**config.mk**
```make
export PLATFORM = ihp-sg13g2
export DESIGN_NAME = fifo_uart_tx
export DESIGN_NICKNAME = d
export VERILOG_FILES = /design/src/rtl/fifo_uart_tx.sv
export SDC_FILE = /design/constraint.sdc
export NUM_CORES = 1
export LEC_CHECK = 0
export CORE_UTILIZATION = 51
export DETAILED_ROUTE_END_ITERATION = 12
export DONT_BUFFER_PORTS = 1
export PLACE_DENSITY = 0.79
export SYNTH_ARGS = -nofsm -noshare
export SYNTH_HDL_FRONTEND = slang
export SYNTH_SLANG_ARGS = --single-unit
```
**constraint.sdc**
```tcl
create_clock -name clk -period 3.2 [get_ports clk]
set_input_delay 0.16 -clock clk [delete_from_list [all_inputs] [get_ports clk]]
set_output_delay 0.16 -clock clk [all_outputs]
set_load 0.005 [all_outputs]
```
**src/rtl/fifo_uart_tx.sv**
```systemverilog
// ---------------------------------------------------------------------------
// fifo_uart_tx
// Pops bytes one at a time from a synchronous FIFO and serialises each one
// as an asynchronous UART frame on tx. A frame is a start bit, DATA_W data
// bits LSB first, an optional parity bit, and one stop bit. The block keeps
// draining the FIFO while tx_en is high and the FIFO is not empty.
//
// Ports
//   clk          in   system clock, rising edge
//   rst          in   asynchronous reset, active low
//   tx_en        in   1 = new frames may start; 0 = finish current frame, then idle
//   fifo_empty   in   FIFO empty flag, looked at only in IDLE
//   fifo_wr_en   in   FIFO write strobe; the FIFO ignores reads while it is high
//   fifo_rd_data in   FIFO registered read data, valid the cycle after a read
//   fifo_rd_en   out  FIFO read request, high for the whole FETCH state
//   tx           out  serial line, idle high, registered
//   busy         out  high in every state except IDLE, registered
//   frame_done   out  one-cycle pulse on the last cycle of the stop bit, registered
// ---------------------------------------------------------------------------
module fifo_uart_tx #(
    parameter int DATA_W       = 8,
    parameter int CLKS_PER_BIT = 16,
    parameter int PARITY_EN    = 0,
    parameter int PARITY_ODD   = 0
) (
    input  logic              clk,
    input  logic              rst,
    input  logic              tx_en,
    input  logic              fifo_empty,
    input  logic              fifo_wr_en,
    input  logic [DATA_W-1:0] fifo_rd_data,
    output logic              fifo_rd_en,
    output logic              tx,
    output logic              busy,
    output logic              frame_done
);

    localparam int BAUD_W = (CLKS_PER_BIT > 1) ? $clog2(CLKS_PER_BIT) : 1;
    localparam int BIT_W  = (DATA_W > 1) ? $clog2(DATA_W) : 1;
    localparam logic [BAUD_W-1:0] BAUD_LAST = BAUD_W'(CLKS_PER_BIT - 1);
    localparam logic [BIT_W-1:0]  BIT_LAST  = BIT_W'(DATA_W - 1);
    localparam logic PAR_ON  = (PARITY_EN != 0);
    localparam logic PAR_ODD = (PARITY_ODD != 0);

    typedef enum logic [2:0] {
        S_IDLE   = 3'd0,
        S_FETCH  = 3'd1,
        S_WAIT   = 3'd2,
        S_START  = 3'd3,
        S_DATA   = 3'd4,
        S_PARITY = 3'd5,
        S_STOP   = 3'd6
    } state_t;

    state_t              state_q, state_d;
    logic [BAUD_W-1:0]   baud_q, baud_d;
    logic [BIT_W-1:0]    bit_q, bit_d;
    logic [DATA_W-1:0]   shift_q, shift_d;
    logic                parity_q, parity_d;
    logic                tx_q, tx_d;
    logic                busy_q, busy_d;
    logic                done_q, done_d;
    logic                bit_end;

    always_ff @(posedge clk or negedge rst) begin
        if (!rst) begin
            state_q  <= S_IDLE;
            baud_q   <= '0;
            bit_q    <= '0;
            shift_q  <= '0;
            parity_q <= 1'b0;
            tx_q     <= 1'b1;
            busy_q   <= 1'b0;
            done_q   <= 1'b0;
        end else begin
            state_q  <= state_d;
            baud_q   <= baud_d;
            bit_q    <= bit_d;
            shift_q  <= shift_d;
            parity_q <= parity_d;
            tx_q     <= tx_d;
            busy_q   <= busy_d;
            done_q   <= done_d;
        end
    end

    always_comb begin
        state_d  = state_q;
        baud_d   = baud_q;
        bit_d    = bit_q;
        shift_d  = shift_q;
        parity_d = parity_q;
        bit_end  = (baud_q == BAUD_LAST);

        case (state_q)
            S_IDLE: begin
                baud_d = '0;
                bit_d  = '0;
                if (tx_en && !fifo_empty) state_d = S_FETCH;
            end
            // The FIFO drops reads during writes, so the request is held until
            // a write-free cycle; tx_en is deliberately ignored here.
            S_FETCH: begin
                if (!fifo_wr_en) state_d = S_WAIT;
            end
            S_WAIT: begin
                shift_d  = fifo_rd_data;
                parity_d = (^fifo_rd_data) ^ PAR_ODD;
                state_d  = S_START;
            end
            S_START: begin
                baud_d = baud_q + 1'b1;
                if (bit_end) begin
                    baud_d  = '0;
                    state_d = S_DATA;
                end
            end
            S_DATA: begin
                baud_d = baud_q + 1'b1;
                if (bit_end) begin
                    baud_d  = '0;
                    shift_d = shift_q >> 1;
                    if (bit_q == BIT_LAST) begin
                        bit_d   = '0;
                        state_d = PAR_ON ? S_PARITY : S_STOP;
                    end else begin
                        bit_d = bit_q + 1'b1;
                    end
                end
            end
            S_PARITY: begin
                baud_d = baud_q + 1'b1;
                if (bit_end) begin
                    baud_d  = '0;
                    state_d = S_STOP;
                end
            end
            S_STOP: begin
                baud_d = baud_q + 1'b1;
                if (bit_end) begin
                    baud_d  = '0;
                    state_d = S_IDLE;
                end
            end
            default: begin
                baud_d  = '0;
                bit_d   = '0;
                state_d = S_IDLE;
            end
        endcase

        // Registered outputs are computed from next-state values so that they
        // line up with the state they describe, with no input-to-output path.
        case (state_d)
            S_START:  tx_d = 1'b0;
            S_DATA:   tx_d = shift_d[0];
            S_PARITY: tx_d = parity_d;
            default:  tx_d = 1'b1;
        endcase
        busy_d = (state_d != S_IDLE);
        done_d = (state_d == S_STOP) && (baud_d == BAUD_LAST);
    end

    assign fifo_rd_en = (state_q == S_FETCH);
    assign tx         = tx_q;
    assign busy       = busy_q;
    assign frame_done = done_q;

endmodule

```
==> results.toml <==
[run_status]
status = "complete, no violations"

[worst_setup_path]
cp-start-kind = "flip-flop"
crit_arrival_ps = 1470
worst-setup-path-type = "flip-flop to flip-flop"
cp_top_family = "simple AND/OR/NAND/NOR gates"
critPathSlowestCell = "nand4_1"
cp-end-kind = "flip-flop"
critical_path.cell_chain = "nand4_1 -> nor3_2 -> nor2_1 -> nand2_1 -> nand2_1"
crit_buf_inv = 0
worstPathMaxFanout = 7
critPathMaxStageDelay_ps = 380
cp_common_cell = "nand2_1"
required_ps = 3290

[detailed_routing]
wl_metal2_microns = 2040
first_iter_violations = 82
drt-pass1-iter-count = 4
dr_wl_metal3_microns = 1720
ant_nets = 0
wl_per_cell_microns = 24.6
vias = 1105
vias_per_cell = 6.95
wl_metal4_microns = 155
wirelength_microns = 3920
drc = 0

[job]
cap_violations = 0

[sta]
worst_pin_slew_ps = 392
fmax_ghz = 0.724
slew_violations = 0
finalHoldViolCount = 0
period_share = 0.431
fin_ws_ps = 1820
clock_skew_ps = 15.2
rsz0062_at_grt = "false"
slew_headroom = 0.844
drv_fanout = 0
fin_setup_tns_ps = 0
setup-violations-final = 0
fin_crit_ps = 1380

[cells_and_area]
syn_to_final_growth_pct = -0.685
finalInstanceArea_sq_um = 2370
antenna_cells = 0
fin_nets = 172
multiInputGateArea_sq_um = 1100
drive_above_1_share = 0.0629
final_common_cell = "dfrbpq_1"
regArea_sq_um = 1080
fillCellCount = 241
final_cell_mix = "dfrbpq_1, nand2_1, o21ai_1"

[clock_network]
clk_pin_slew_worst_paths_ps = 80
cts_resized = 0
postCtsSetupBuffers = 0
cts-root-buf = "buf_2"
clock_latency_ps = 210
clockBufferDepth = 2
cts_tree = "built"
clkSinkCount = 22
cts_buffers = 5
hold_buffers = 0
htreeDepth = 2

[min_path]
hp-class = "input port to async pin"

[grt]
grt_pass1_vias = 1102
grt_pass1_wl_microns = 6640
grt_start_max_net_pins = 23
grt-ovfl-total = 0
antenna_found_initial = 0
grt_usage = 0.0566

[floorplanning]
initial_core_util = 0.548
die_y_microns = 103
core-area_sq_um = 4350
nWellTaps = 0
fp.dieW_microns = 103
dieArea_sq_um = 10700
ios = 17
rows = 17

[power]
swShare = 0.298
power.leakage_nw = 133
ir_drop_mv = 3.27
seqPwrFrac = 0.576
p_clk_frac = 0.100
p_sw_uw = 285
power_density_nw_per_um2 = 404
intPower_uw = 671
p_comb_frac = 0.324

[synth]
yosysSeqAreaShare = 0.452
synth_fp_nets = 164
synth_cells = 151
synth-xor-area-share = 0.0487
synth_compound_area_frac = 0.199
synth_area_per_cell_sq_um = 15.8
synth_cell_types = 29
yosys_register_bits = 22
synth_simple_gate_area_share = 0.214
synth_comb_area_leader = "simple AND/OR/NAND/NOR gates"
synth_mux_area_frac = 0
yosys_warnings = 1
syn-cell-area_sq_um = 2380

[placement]
dp_worst_setup_slack_ps = 1840
postPlaceCellArea_sq_um = 2310
gp_congestion = 0.478
dp_hpwl_microns = 2960
port_buffers = 0
per-stage QoR:
stage	total power [mW]	util	hold slack, ps	cells
3_3_place_gp	0.854	0.531	264	152
6_report	0.955	0.544	42.6	159
2_1_floorplan	0.830	-	256	151
5_1_grt	1.03	0.544	20.3	159
3_5_place_dp	0.866	0.531	263	152
4_1_cts	0.956	0.544	46.8	159
cell families after synthesis:
group                     count (synthesis)
xor gates and xnor gates                  8
DFF                                      22
buffers and inverters                    19
AOI/OAI and AO/OA                        46
and+or+nand+nor                          56
power by group through the flow:
stage / Clock, mW / Sequential, mW / Combinational [mW]
after floorplan: 0 / 0.544 / 0.286
after global placement: 0 / 0.556 / 0.299
after detailed placement: 0 / 0.559 / 0.307
after CTS: 0.0967 / 0.552 / 0.308
after global routing: 0.109 / 0.559 / 0.357
final: 0.0951 / 0.551 / 0.310
cell usage after synthesis:
master    number  area, sq um
a21o_1         5         63.5
a21oi_1       12          109
a221oi_1       5         72.6
a22oi_1        6         65.1
and2_1         3         27.2
and3_1         2         25.4
and4_1         1         14.5
and4_2         1         16.3
buf_1          4         29.0
buf_4          2         29.0
buf_8          4         94.3
dfrbpq_1      22         1080
inv_1          7         38.1
inv_2          2         14.5
nand2_1       21          152
nand2b_1       2         18.1
nand2b_2       1         14.5
nand3_1        4         36.3
nand3b_1       2         25.4
nand4_1        1         10.9
nor2_1         6         43.5
nor2b_1        3         27.2
nor3_1         4         36.3
nor3_2         1         16.3
nor4_1         3         32.7
o21ai_1       18          163
or3_1          1         12.7
xnor2_1        7          102
xor2_1         1         14.5
flip-flops by register name, indices dropped and copies added, names as in the netlist:
register	cells
shift_q	8
baud_q	4
bit_q	3
state_q	3
busy	1
frame_done	1
parity_q	1
tx	1
worst paths after layout:
| path | start | end | slack, ps | cells past startpoint |
|---|---|---|---|---|
| worst max register to register | baud_q[2] | shift_q[3] | 1820 | 5 |
| min in group clk | fifo_rd_data[7] | shift_q[7] | 50 | 2 |
| worst min register to register | shift_q[1] | shift_q[1] | 300 | 2 |
| worst min-delay path | rst | parity_q | 40 | 0 |
| worst max-delay path | baud_q[2] | shift_q[3] | 1820 | 5 |
| max in group asynchronous | rst | state_q[1] | 3120 | 0 |
cell type report:
class                   instances  share of cell area
inverters                       9              0.0222
repair buffers                 11              0.0337
multi-input cells             110               0.465
clock inverters                 2             0.00460
clock buffers                   5              0.0192
flip-flops and latches         22               0.456
per-layer routing:
metal   global-route usage  vias up  part of all wire
Metal4             0.00137        0             0.040
Metal5                   0        -                 0
Metal1                   -      563                 -
Metal3              0.0846       38              0.44
Metal2               0.149      504              0.52
worst register-to-register path: cells and delay by family (launching register included):
| kind | cells | stage delay, ps |
|---|---|---|
| and+or+nand+nor | 5 | 1020 |
| DFF | 1 | 250 |
(Power assumes the default switching activity.)
